==> config.mk <==
export PLATFORM = ihp-sg13g2
export DESIGN_NAME = alu_exec_unit_flat
export DESIGN_NICKNAME = d
export VERILOG_FILES = /design/src/rtl/alu_exec_unit_pkg.sv /design/src/rtl/alu_exec_unit_if.sv /design/src/rtl/alu_exec_unit_mul_iter.sv /design/src/rtl/alu_exec_unit.sv /design/src/flat_wrapper.sv
export SDC_FILE = /design/constraint.sdc
export NUM_CORES = 1
export LEC_CHECK = 0
export ABC_AREA = 1
export BUFFER_PORTS_ARGS = -buffer_cell sg13g2_buf_2
export CELL_PAD_IN_SITES_DETAIL_PLACEMENT = 1
export CELL_PAD_IN_SITES_GLOBAL_PLACEMENT = 2
export CORE_MARGIN = 22
export CORE_UTILIZATION = 33
export DETAILED_ROUTE_END_ITERATION = 10
export HOLD_SLACK_MARGIN = 0.05
export PLACE_DENSITY_LB_ADDON = 0.1
export SYNTH_ARGS = -nofsm -noshare
export SYNTH_HDL_FRONTEND = slang
export SYNTH_SLANG_ARGS = --single-unit
==> constraint.sdc <==
create_clock -name clk -period 3.22 [get_ports clk]
set_input_delay 0.161 -clock clk [delete_from_list [all_inputs] [get_ports clk]]
set_output_delay 0.161 -clock clk [all_outputs]
set_load 0.1 [all_outputs]
==> src/rtl/alu_exec_unit_pkg.sv <==
// alu_ctrl_pkg: ALU control codes, execute-stage FSM states and NZCV flag bit positions.
package alu_ctrl_pkg;
    typedef enum logic [3:0] {
        ALU_ADD = 4'b0000,
        ALU_SUB = 4'b0001,
        ALU_AND = 4'b0111,
        ALU_XOR = 4'b1001,
        ALU_MUL = 4'b1111
    } alu_op_e;
    typedef enum logic [1:0] {IDLE, BUSY, DONE} exec_state_e;
    localparam int FLAG_N = 3;
    localparam int FLAG_Z = 2;
    localparam int FLAG_C = 1;
    localparam int FLAG_V = 0;
endpackage

==> src/rtl/alu_exec_unit_if.sv <==
// alu_exec_unit_if: valid/ready operation request and result/flags response bundle.
interface alu_exec_unit_if #(parameter int WIDTH = 32);
    logic             in_valid;
    logic             in_ready;
    logic [3:0]       alu_ctrl;
    logic [WIDTH-1:0] op_a;
    logic [WIDTH-1:0] op_b;
    logic             set_flags;
    logic             out_valid;
    logic             out_ready;
    logic [WIDTH-1:0] result;
    logic [3:0]       flags;
    logic             illegal;
    modport master (
        output in_valid, alu_ctrl, op_a, op_b, set_flags, out_ready,
        input  in_ready, out_valid, result, flags, illegal
    );
    modport slave (
        input  in_valid, alu_ctrl, op_a, op_b, set_flags, out_ready,
        output in_ready, out_valid, result, flags, illegal
    );
endinterface

==> src/rtl/alu_exec_unit_mul_iter.sv <==
// alu_mul_iter: shift-add multiplier, one multiplier bit per cycle, done pulses after WIDTH cycles.
module alu_mul_iter #(parameter int WIDTH = 32) (
    input  logic             clk,
    input  logic             rst,
    input  logic             start,
    input  logic [WIDTH-1:0] a,
    input  logic [WIDTH-1:0] b,
    output logic             done,
    output logic [WIDTH-1:0] p
);
    localparam int CW = $clog2(WIDTH) + 1;
    logic [WIDTH-1:0] mcand, mplier;
    logic [CW-1:0]    cnt;
    always_ff @(posedge clk or posedge rst)
        if (rst) begin
            p      <= '0;
            mcand  <= '0;
            mplier <= '0;
            cnt    <= '0;
            done   <= 1'b0;
        end else begin
            done <= cnt == CW'(1);
            if (start) begin
                p      <= '0;
                mcand  <= a;
                mplier <= b;
                cnt    <= CW'(WIDTH);
            end else if (cnt != '0) begin
                p      <= mplier[0] ? p + mcand : p;
                mcand  <= mcand << 1;
                mplier <= mplier >> 1;
                cnt    <= cnt - CW'(1);
            end
        end
endmodule

==> src/rtl/alu_exec_unit.sv <==
// alu_exec_unit: execute stage with valid/ready ops, NZCV flag register and iterative MUL.
module alu_exec_unit import alu_ctrl_pkg::*; #(parameter int WIDTH = 32) (
    input logic           clk,
    input logic           rst,
    alu_exec_unit_if.slave bus
);
    localparam int M = WIDTH - 1;
    exec_state_e      state;
    logic [WIDTH-1:0] a, b, res, res_q, mul_p;
    logic [WIDTH:0]   sum;
    logic [3:0]       code, flg, nf;
    logic             is_add, is_sub, is_and, is_xor, is_mul, legal;
    logic             c_n, v_n, in_rdy, accept, ill, sf_q, mul_done;
    assign a      = bus.op_a;
    assign b      = bus.op_b;
    assign code   = bus.alu_ctrl;
    assign is_add = code == ALU_ADD;
    assign is_sub = code == ALU_SUB;
    assign is_and = code == ALU_AND;
    assign is_xor = code == ALU_XOR;
    assign is_mul = code == ALU_MUL;
    assign legal  = is_add | is_sub | is_and | is_xor;
    assign sum    = {1'b0, a} + {1'b0, b};
    assign res    = is_add ? sum[M:0] : is_sub ? a - b : is_and ? a & b : is_xor ? a ^ b : '0;
    // SUB carry is ARM-style no-borrow; logic ops keep C and V.
    assign c_n    = is_add ? sum[WIDTH] : is_sub ? a >= b : flg[FLAG_C];
    assign v_n    = is_add ? (a[M] == b[M]) && (res[M] != a[M]) :
                    is_sub ? (a[M] != b[M]) && (res[M] != a[M]) : flg[FLAG_V];
    assign nf     = {res[M], res == '0, c_n, v_n};
    assign in_rdy = (state == IDLE) || (state == DONE && bus.out_ready);
    assign accept = bus.in_valid && in_rdy;
    assign bus.in_ready  = in_rdy;
    assign bus.out_valid = state == DONE;
    assign bus.result    = res_q;
    assign bus.flags     = flg;
    assign bus.illegal   = ill;
    alu_mul_iter #(.WIDTH(WIDTH)) u_mul (
        .clk   (clk),
        .rst   (rst),
        .start (accept && is_mul),
        .a     (a),
        .b     (b),
        .done  (mul_done),
        .p     (mul_p)
    );
    always_ff @(posedge clk or posedge rst)
        if (rst) begin
            state <= IDLE;
            res_q <= '0;
            flg   <= '0;
            ill   <= 1'b0;
            sf_q  <= 1'b0;
        end else if (accept) begin
            state <= is_mul ? BUSY : DONE;
            res_q <= is_mul ? res_q : res;
            ill   <= !legal && !is_mul;
            sf_q  <= bus.set_flags;
            if (bus.set_flags && legal) flg <= nf;
        end else if (state == BUSY && mul_done) begin
            state <= DONE;
            res_q <= mul_p;
            if (sf_q) begin
                flg[FLAG_N] <= mul_p[M];
                flg[FLAG_Z] <= mul_p == '0;
            end
        end else if (state == DONE && bus.out_ready) begin
            state <= IDLE;
        end
endmodule

==> src/flat_wrapper.sv <==
// flat-port wrapper written by rule: the top's interface ports become plain ports
module alu_exec_unit_flat import alu_ctrl_pkg::*;
#(parameter int WIDTH = 32)
  (clk, rst, bus_in_valid, bus_alu_ctrl, bus_op_a, bus_op_b, bus_set_flags, bus_out_ready, bus_in_ready, bus_out_valid, bus_result, bus_flags, bus_illegal);
  alu_exec_unit_if #(.WIDTH(WIDTH)) bus_i ();
  input logic clk;
  input logic rst;
  input wire logic [$bits(bus_i.in_valid)-1:0] bus_in_valid;
  input wire logic [$bits(bus_i.alu_ctrl)-1:0] bus_alu_ctrl;
  input wire logic [$bits(bus_i.op_a)-1:0] bus_op_a;
  input wire logic [$bits(bus_i.op_b)-1:0] bus_op_b;
  input wire logic [$bits(bus_i.set_flags)-1:0] bus_set_flags;
  input wire logic [$bits(bus_i.out_ready)-1:0] bus_out_ready;
  output wire logic [$bits(bus_i.in_ready)-1:0] bus_in_ready;
  output wire logic [$bits(bus_i.out_valid)-1:0] bus_out_valid;
  output wire logic [$bits(bus_i.result)-1:0] bus_result;
  output wire logic [$bits(bus_i.flags)-1:0] bus_flags;
  output wire logic [$bits(bus_i.illegal)-1:0] bus_illegal;
  assign bus_i.in_valid = bus_in_valid;
  assign bus_i.alu_ctrl = bus_alu_ctrl;
  assign bus_i.op_a = bus_op_a;
  assign bus_i.op_b = bus_op_b;
  assign bus_i.set_flags = bus_set_flags;
  assign bus_i.out_ready = bus_out_ready;
  assign bus_in_ready = bus_i.in_ready;
  assign bus_out_valid = bus_i.out_valid;
  assign bus_result = bus_i.result;
  assign bus_flags = bus_i.flags;
  assign bus_illegal = bus_i.illegal;
  alu_exec_unit #(.WIDTH(WIDTH)) u_core (.clk(clk), .rst(rst), .bus(bus_i));
endmodule
==> qor.txt, run 1 <==
# H-tree levels - 5
1st-iter DRT viols - 603
TritonCTS clock tree - done
Tap cells - 0
Final net count - 2349
Worst Skew - 18.8 ps
ANT nets after route - 0
Status - complete, but fails checks
Worst skew pair latency - 390 ps
Vias in the first global route - 13900
IO Port Bufs - 111
Total core area - 0.0572 mm²
Worst slack at placement - -723 ps
Failing checks - fanout limit, setup timing
Commonest non-fill, non-tap cell in the layout - buf_1
Worst setup margin - -763 ps
Yosys cell types - 32
DR pass1 iterations - 4
Seq/Total Area, Yosys - 0.368
Final hold violation count - 0
Die width - 284 µm
Remaining DRCs - 0
Max Fanout on Critical Path - 3
Worst Path Arrival - 4230 ps
GRT Overall Usage - 0.109
Final setup vio count - 22
Least-Margin Pin Slew - 393 ps
Placer congestion estimate - 0.498
CP Class - flop to flop
Max-slew violation count - 0
Antenna violations before repair - 0
Clock transition at path regs - 30 ps
Worst path top cell family by delay - buffers and inverters
Root buffer cell - buf_8
P per Cell Area - 343 mW/mm²
Layout cell share with drive strength beyond 1 - 0.158
Tcrit/Tclk final - 1.24
Leading cell types in the layout, fill and taps excluded - 508 x buf_1, 261 x inv_1, 229 x nand2_1
Gate Count Post-Synth - 1566
DR vias - 13000
Slowest stage delay, CP - 200 ps
TritonCTS Buffers - 49
Die Span Y - 284 µm
Fin util - 0.464
Wire per inst - 29.1 µm
Max-fanout violation count - 1
First-pass GRT wire length - 100000 µm
Sinks on Clock Net - 143
FMAX - 251 MHz
CP required - 3470 ps
# IOs - 112
Final instance area - 0.0265 mm²
Mean area per synthesized cell - 12.2 µm²
Finished Layout Cells - 2289
Worst path bufs/invs - 41
Initial Util - 0.334
Standard-cell rows - 63
Layout area overhead - 39.2%
Tot Pwr - 9.11 mW
Crit path time final - 3980 ps
Dpl hpwl - 49700 µm
Worst vdd ir - 0.00764 V
Vias per inst - 5.68
Mapped cell area - 0.0191 mm²
Total global routing overflow - 0
CP most frequent cell - buf_1
Leakage - 1830 nW
Largest net degree at the start of global routing - 17
N_diodes - 0
Dpl cell area - 0.0221 mm²
Unrepaired setup endpoints after global routing - true
Startpoint types - flop
Setup crit end kind - flop
CP max stage cell - dfrbpq_2
Post-synth net total - 1639
Layout filler cell count - 4357
WL final - 66700 µm
Cells after DPL - 1955
Hold Path Class - primary input to flop
Max-Cap Viols - 0
Headroom to the max-slew limit - 0.843
Seq cells post-synth - 143
Syn. warnings - 1
Die area - 0.0808 mm²
CTS Buffer Depth - 3
==> metal layers <==
metal	routed length (µm)	global-route usage	up-vias
Metal1	-	-	6716
Metal4	2180	0.00770	0
Metal3	29700	0.174	255
Metal5	0	0	-
Metal2	34800	0.263	6021
==> per-stage QoR <==
step | hold slack (ps) | setup TNS [ps]
final | 71.5 | -5660
after global routing | 51.3 | -13590
after CTS | 52.6 | -3750
after detailed placement | 291 | -8540
after global placement | 286 | -6980
after floorplan | 262 | 0
==> cell families (layout without fill, tap and decap cells) <==
kind of cell | after synthesis | after routing | share of synthesized area
muxes | 1 | 1 | 0.000952
DFF | 143 | 143 | 0.368
AOI/OAI and AO/OA | 368 | 368 | 0.189
buffers and inverters | 309 | 1032 | 0.0974
xor gates and xnor gates | 23 | 23 | 0.0175
and+or+nand+nor | 722 | 722 | 0.328
==> layout make-up <==
class | instances | area, µm² | area share
Inverter | 252 | 1380 | 0.0521
Sequential cell | 143 | 7010 | 0.264
Multi-Input combinational cell | 1114 | 10400 | 0.393
Clock buffer | 49 | 1500 | 0.0567
Timing Repair Buffer | 716 | 6130 | 0.231
Clock inverter | 15 | 81.6 | 0.00308
==> worst register-to-register path, delay by kind of cell, from the launching register on <==
kind / cells / stage delay [ps]
buf+inv: 41 / 3070
compound gates: 3 / 350
flops: 1 / 200
xor+xnor: 1 / 120
simple gates: 2 / 100
==> final timing paths <==
kind	to	cells past startpoint	slack (ps)	from
worst max-delay path	u_core.u_mul.p[3]$_DFFE_PP0P_	47	-760	u_core.u_mul.mcand[1]$_DFFE_PP0P_
worst min-delay path	u_core.u_mul.mcand[17]$_DFFE_PP0P_	3	70	bus_op_a[17]
worst max register to register	u_core.u_mul.p[3]$_DFFE_PP0P_	47	-760	u_core.u_mul.mcand[1]$_DFFE_PP0P_
worst min register to register	u_core.bus.result[17]$_DFFE_PP0P_	2	300	u_core.bus.result[17]$_DFFE_PP0P_
max in group asynchronous	u_core.u_mul.mcand[20]$_DFFE_PP0P_	7	1780	rst
min in group asynchronous	u_core.u_mul.mplier[3]$_DFFE_PP0P_	3	470	rst
==> flip-flops by register name (all words and copies together) (netlist names) <==
signal,flops
u_core.sf_q,1
u_core.bus.result,32
u_core.bus.flags,4
u_core.state,2
u_core.bus.illegal,1
u_core.u_mul.mplier,32
u_core.u_mul.mcand,32
u_core.u_mul.p,32
u_core.u_mul.done,1
u_core.u_mul.cnt,6
==> repair_timing <==
item                                   CTS  global route
resized for setup                       28            71
setup endpoints to repair               16            30
hold buffers                            47             1
endpoints found under the hold margin   47             2
setup buffers                          253            86
pin swaps                               24            52
==> Yosys cell counts <==
library cell	count	area share
a21o_1	6	0.0040
a21oi_1	94	0.045
a21oi_2	3	0.0023
a221oi_1	15	0.011
a22oi_1	78	0.044
and2_1	7	0.0033
and3_1	2	0.0013
buf_1	45	0.017
buf_2	8	0.0038
buf_4	2	0.0015
buf_8	2	0.0025
dfrbpq_1	143	0.37
inv_1	247	0.071
inv_2	5	0.0019
mux2_1	1	0.00095
nand2_1	241	0.092
nand2_2	79	0.045
nand2b_1	59	0.028
nand2b_2	7	0.0053
nand3_1	150	0.071
nand3b_1	19	0.013
nand4_1	3	0.0017
nor2_1	95	0.036
nor2_2	7	0.0040
nor2b_1	26	0.012
nor2b_2	2	0.0013
nor3_1	11	0.0052
nor4_1	13	0.0074
o21ai_1	172	0.082
or2_2	1	0.00057
xnor2_1	18	0.014
xor2_1	5	0.0038
==> power by group <==
group	total [mW]	switching, mW	internal (mW)
logic	3.21	2.18	1.02
clock network	2.23	0.739	1.49
registers	3.67	0.344	3.33
total	9.11	3.27	5.84
(Power assumes the default switching activity.)
==> inputs of run 2 (changes only) <==
Settings changed: HOLD_SLACK_MARGIN 0.05 to 0.08.
==> qor.txt, run 2 (synthesized netlist as in run 1, its figures left out) <==
N_diodes - 0 (unchanged)
Initial Util - 0.334 (unchanged)
Worst setup margin - -791 ps (-28.0 ps)
Tap cells - 0 (unchanged)
Remaining DRCs - 0 (unchanged)
Placer congestion estimate - 0.498 (unchanged)
Layout cell share with drive strength beyond 1 - 0.158 (-0.000551)
Failing checks - fanout limit, setup timing
Sinks on Clock Net - 143 (unchanged)
Final instance area - 0.0267 mm² (+0.49%)
Max-slew violation count - 0 (unchanged)
FMAX - 249 MHz (-0.70%)
Final setup vio count - 22 (unchanged)
CP Class - flop to flop
CTS Buffer Depth - 3 (unchanged)
First-pass GRT wire length - 100000 µm (+0.15%)
Tcrit/Tclk final - 1.25 (+0.00870)
IO Port Bufs - 111 (unchanged)
Final hold violation count - 0 (unchanged)
Total core area - 0.0572 mm² (unchanged)
Layout area overhead - 39.9%
Hold Path Class - primary input to flop
CP most frequent cell - buf_1
Largest net degree at the start of global routing - 17 (unchanged)
Least-Margin Pin Slew - 404 ps (+10.8 ps)
Unrepaired setup endpoints after global routing - true
WL final - 66600 µm (about the same)
Worst Skew - 18.6 ps (-0.178 ps)
Dpl hpwl - 49700 µm (unchanged)
Max-fanout violation count - 1 (unchanged)
Die Span Y - 284 µm (unchanged)
DR vias - 13000 (+0.26%)
Slowest stage delay, CP - 200 ps (about the same)
Vias per inst - 5.67 (about the same)
Commonest non-fill, non-tap cell in the layout - buf_1
Final net count - 2357 (+0.34%)
Die area - 0.0808 mm² (unchanged)
Root buffer cell - buf_8
P per Cell Area - 342 mW/mm² (-0.47%)
Max-Cap Viols - 0 (unchanged)
ANT nets after route - 0 (unchanged)
Total global routing overflow - 0 (unchanged)
Crit path time final - 4010 ps (+28.0 ps)
Leading cell types in the layout, fill and taps excluded - 508 x buf_1, 261 x inv_1, 229 x nand2_1
TritonCTS clock tree - done
# IOs - 112 (unchanged)
Headroom to the max-slew limit - 0.839 (-0.00430)
CP required - 3460 ps (about the same)
Worst vdd ir - 0.00764 V (about the same)
DR pass1 iterations - 4 (unchanged)
Status - complete, but fails checks
Standard-cell rows - 63 (unchanged)
Wire per inst - 29.0 µm (-0.40%)
TritonCTS Buffers - 49 (unchanged)
Worst Path Arrival - 4260 ps (+30 ps)
CP max stage cell - dfrbpq_2
Hold Slack - 106 ps (+34.9 ps)
1st-iter DRT viols - 570 (-5.5%)
Fin Setup TNS - -6040 ps (-380 ps)
Leakage - 1820 nW (-0.34%)
# H-tree levels - 5 (unchanged)
Worst skew pair latency - 390 ps (about the same)
Setup crit end kind - flop
Vias in the first global route - 13900 (+0.38%)
GRT Overall Usage - 0.109 (+0.000153)
Antenna violations before repair - 0 (unchanged)
Clock transition at path regs - 30 ps (about the same)
Die width - 284 µm (unchanged)
Dpl cell area - 0.0221 mm² (unchanged)
Max Fanout on Critical Path - 3 (unchanged)
Startpoint types - flop
[run 2: cell types whose count changed in the layout (fill, tap and decap cells not counted), sizes merged]
cell         previous run  this run
dlygate4sd3            48        56
[run 2: per-stage QoR]
stage	instances	setup WS [ps]	util	total power, mW
after global routing	2297	-1050	0.467	9.59
after CTS	2316	-345	0.463	9.05
after global placement	1955	-679	0.386	6.61
after detailed placement	1955	-723	0.386	6.67
final	2297	-791	0.467	9.11
after floorplan	1566	31.2	-	5.68
[run 2: final timing paths]
kind	cells after the start	slack [ps]	startpoint	endpoint
worst min-delay path	3	110	bus_op_a[14]	u_core.u_mul.mcand[14]$_DFFE_PP0P_
max in group asynchronous	7	1790	rst	u_core.u_mul.mcand[20]$_DFFE_PP0P_
worst max-delay path	47	-790	u_core.u_mul.mcand[1]$_DFFE_PP0P_	u_core.u_mul.p[3]$_DFFE_PP0P_
min in group asynchronous	3	470	rst	u_core.u_mul.mplier[3]$_DFFE_PP0P_
worst min register to register	2	300	u_core.bus.result[17]$_DFFE_PP0P_	u_core.bus.result[17]$_DFFE_PP0P_
worst max register to register	47	-790	u_core.u_mul.mcand[1]$_DFFE_PP0P_	u_core.u_mul.p[3]$_DFFE_PP0P_
[run 2: report_power, final]
group / total [mW] / internal (mW) / switching (mW)
clock network: 2.23 / 1.49 / 0.739
logic: 3.21 / 1.03 / 2.18
registers: 3.67 / 3.33 / 0.342
[run 2: area by class of cell]
type / count / area [µm²]
Fill cell: 4352 / 30500
Multi-Input combinational cell: 1114 / 10400
Sequential cell: 143 / 7010
Timing Repair Buffer: 724 / 6260
Clock buffer: 49 / 1500
Inverter: 252 / 1380
Clock inverter: 15 / 81.6
[run 2: worst max-delay path, delay by kind of cell, from the launching register on]
family | cells | cell delay [ps]
AO/OA/AOI/OAI | 3 | 350
AND/OR/NAND/NOR | 2 | 100
flip-flops | 1 | 200
buffers and inverters | 41 | 3090
XOR/XNOR | 1 | 120
[run 2: repair_timing]
action                     4_1_cts  5_1_grt
setup endpoints to repair       16       30
pin swaps                       24       52
setup buffers                  253       86
hold endpoints to repair        58        0
hold buffers                    56        0
gates resized for setup         28       71
[run 2: metal layers]
| layer | vias to the layer above | routed length [µm] | global-route usage |
|---|---|---|---|
| Metal1 | 6730 | - | - |
| Metal2 | 6046 | 34600 | 0.264 |
| Metal4 | 0 | 2350 | 0.00770 |
| Metal3 | 250 | 29700 | 0.174 |
| Metal5 | - | 0 | 0 |
==> inputs of run 3 (changes only) <==
Settings changed: SYNTH_HIERARCHICAL set to 1.
==> qor.txt, run 3 <==
Status - complete, but fails checks
Failing checks - fanout limit, setup timing
Layout area overhead - 24.7%
Final setup vio count - 1 (-95%)
Seq cells post-synth - 143 (unchanged)
Syn. warnings - 5 (+4)
Max-slew violation count - 0 (unchanged)
Vias in the first global route - 12400 (-11%)
First-pass GRT wire length - 89200 µm (-11%)
Seq/Total Area, Yosys - 0.359 (-0.00807)
Critical path origin - bus_op_a[4]
# H-tree levels - 5 (unchanged)
Dpl hpwl - 48500 µm (-2.4%)
Reg2Reg Setup Slack - 330 ps (+1120 ps)
Post-synth top area share - 0.359 (-0.00807)
Startpoint types - primary input
Worst skew pair latency - 380 ps (about the same)
Fin Setup TNS - -154 ps (+5880 ps)
Slowest stage delay, CP - 380 ps (+180 ps)
N_diodes - 0 (unchanged)
P per Cell Area - 368 mW/mm² (+7.8%)
Worst vdd ir - 0.0100 V (+31%)
R2r startpoint - u_core/state[1]$_DFFE_PP0P_
TritonCTS Buffers - 49 (unchanged)
Die area - 0.0824 mm² (+1.9%)
Remaining DRCs - 0 (unchanged)
Worst Path Arrival - 3630 ps (-630 ps)
Standard-cell rows - 64 (+1.6%)
TritonCTS clock tree - done
Finished Layout Cells - 2023 (-12%)
Final instance area - 0.0243 mm² (-8.9%)
Vias per inst - 5.94 (+4.8%)
Worst setup margin - -154 ps (+637 ps)
Metal2 Wirelength - 34400 µm (-0.54%)
Worst slack at placement - -81.9 ps (+641 ps)
Top cells by count, synth - 290 x nand2_1, 253 x inv_1, 173 x o21ai_1
Max-Cap Viols - 0 (unchanged)
Hold Slack - 101 ps (-5.75 ps)
Wire length on Metal3 - 25200 µm (-15%)
Tot Pwr - 8.95 mW (-1.8%)
Dpl cell area - 0.0214 mm² (-3.3%)
CP required - 3480 ps (+20 ps)
Root buffer cell - buf_8
Routed wl Metal4 - 1140 µm (-52%)
Max-fanout violation count - 1 (unchanged)
Die Span Y - 287 µm (+0.94%)
Initial Util - 0.332 (-0.00182)
Total global routing overflow - 0 (unchanged)
Die width - 287 µm (+0.94%)
# IOs - 112 (unchanged)
Headroom to the max-slew limit - 0.767 (-0.0716)
Antenna violations before repair - 0 (unchanged)
Leakage - 2090 nW (+15%)
Leading cell types in the layout, fill and taps excluded - 285 x nand2_1, 266 x inv_1, 197 x buf_1
Worst reg2reg endpoint - u_core/bus.flags[2]$_DFFE_PP0P_
Gate Count Post-Synth - 1636 (+4.5%)
Final hold violation count - 0 (unchanged)
FMAX - 296 MHz (+19%)
Placer congestion estimate - 0.509 (+2.3%)
Most frequent cell after synthesis - nand2_1
Tcrit/Tclk final - 1.05 (-0.198)
Commonest non-fill, non-tap cell in the layout - nand2_1
WL final - 60800 µm (-8.7%)
CP max stage cell - dlygate4sd3_1
GRT Overall Usage - 0.0954 (-0.0134)
Final net count - 2083 (-12%)
Sinks on Clock Net - 143 (unchanged)
Mapped cell area - 0.0195 mm² (+2.2%)
ANT nets after route - 0 (unchanged)
Tap cells - 0 (unchanged)
CTS Buffer Depth - 3 (unchanged)
1st-iter DRT viols - 585 (+2.6%)
Mean area per synthesized cell - 11.9 µm² (-2.1%)
Area leader, netlist - dfrbpq_1
DR pass1 iterations - 5 (+1)
IO Port Bufs - 111 (unchanged)
Clock transition at path regs - 30 ps (about the same)
Fin util - 0.414 (-0.0530)
Worst Skew - 6.89 ps (-11.7 ps)
Synth top area cells - dfrbpq_1 36%, nand2_1 11%, o21ai_1 8.1%, inv_1 7.1%, nand2_2 5.9%
Crit path time final - 3370 ps (-637 ps)
Worst hold endpoint - u_core/u_mul/mplier[19]$_DFFE_PP0P_
Hold Path Class - primary input to flop
Max Fanout on Critical Path - 4 (+1)
Setup crit end kind - flop
Main synth FF type - dfrbpq_1
Layout cell share with drive strength beyond 1 - 0.163 (+0.00503)
Cells after DPL - 1862 (-4.8%)
Total core area - 0.0588 mm² (+2.8%)
Post-synth net total - 1709 (+4.3%)
CP most frequent cell - buf_1
Largest net degree at the start of global routing - 17 (unchanged)
CP Class - primary input to flop
Worst Reg2Reg Path Length in Cells - 29 (-38%)
Wire per inst - 30.1 µm (+3.6%)
DR vias - 12000 (-7.7%)
Worst hold stages - 3 (unchanged)
Yosys cell types - 33 (+3.1%)
Hold_sp - bus_op_b[19]
Least-Margin Pin Slew - 584 ps (+179 ps)
## run 3: timing repair
item	CTS	global route
setup buffers	0	41
endpoints found under the setup margin	0	11
hold buffers	56	1
hold endpoints to repair	58	1
gates resized for setup	0	32
## run 3: cells by family (layout without fill, tap and decap cells)
logic type / after synthesis / count (layout) / synth area share
AND/OR/NAND/NOR: 782 / 782 / 0.339
AO/OA/AOI/OAI: 372 / 372 / 0.185
buffers and inverters: 309 / 696 / 0.0935
flip-flops: 143 / 143 / 0.359
XOR/XNOR: 30 / 30 / 0.0223
## run 3: final cells by class
class                           instances  area [µm²]
Sequential cell                       143        7010
Inverter                              256        1410
Multi-Input combinational cell       1184       10800
Clock inverter                         15        81.6
Timing Repair Buffer                  376        3530
Fill cell                            4412       34500
Clock buffer                           49        1500
## run 3: worst max-delay path by stage
| stage | depth (start not counted) | to | slack (ps) |
|---|---|---|---|
| 2_1_floorplan | 30 | u_core/bus.flags[2]$_DFFE_PP0P_ | 120 |
| 3_5_place_dp | 32 | u_core/bus.flags[2]$_DFFE_PP0P_ | -80 |
| 6_report | 41 | u_core/bus.result[4]$_DFFE_PP0P_ | -150 |
| 4_1_cts | 38 | u_core/bus.flags[2]$_DFFE_PP0P_ | 20 |
| 5_1_grt | 43 | u_core/bus.result[4]$_DFFE_PP0P_ | -410 |
| 3_3_place_gp | 32 | u_core/bus.flags[2]$_DFFE_PP0P_ | -90 |
## run 3: critical path: cells and delay by family
family          cells  cell delay, ps
compound gates      1              60
simple gates        6             550
buf+inv            34            2870
## run 3: metal layers
layer   up-vias  share of wire  global-route usage
Metal1     6197              -                   -
Metal5        -       0.000049                   0
Metal3      130           0.41               0.143
Metal2     5689           0.57               0.251
Metal4        2          0.019                   0
## run 3: power by group
part	switching, mW	total, mW	internal, mW
registers	0.375	3.72	3.34
logic	2.13	3.04	0.911
clock network	0.699	2.19	1.49
total	3.20	8.95	5.74
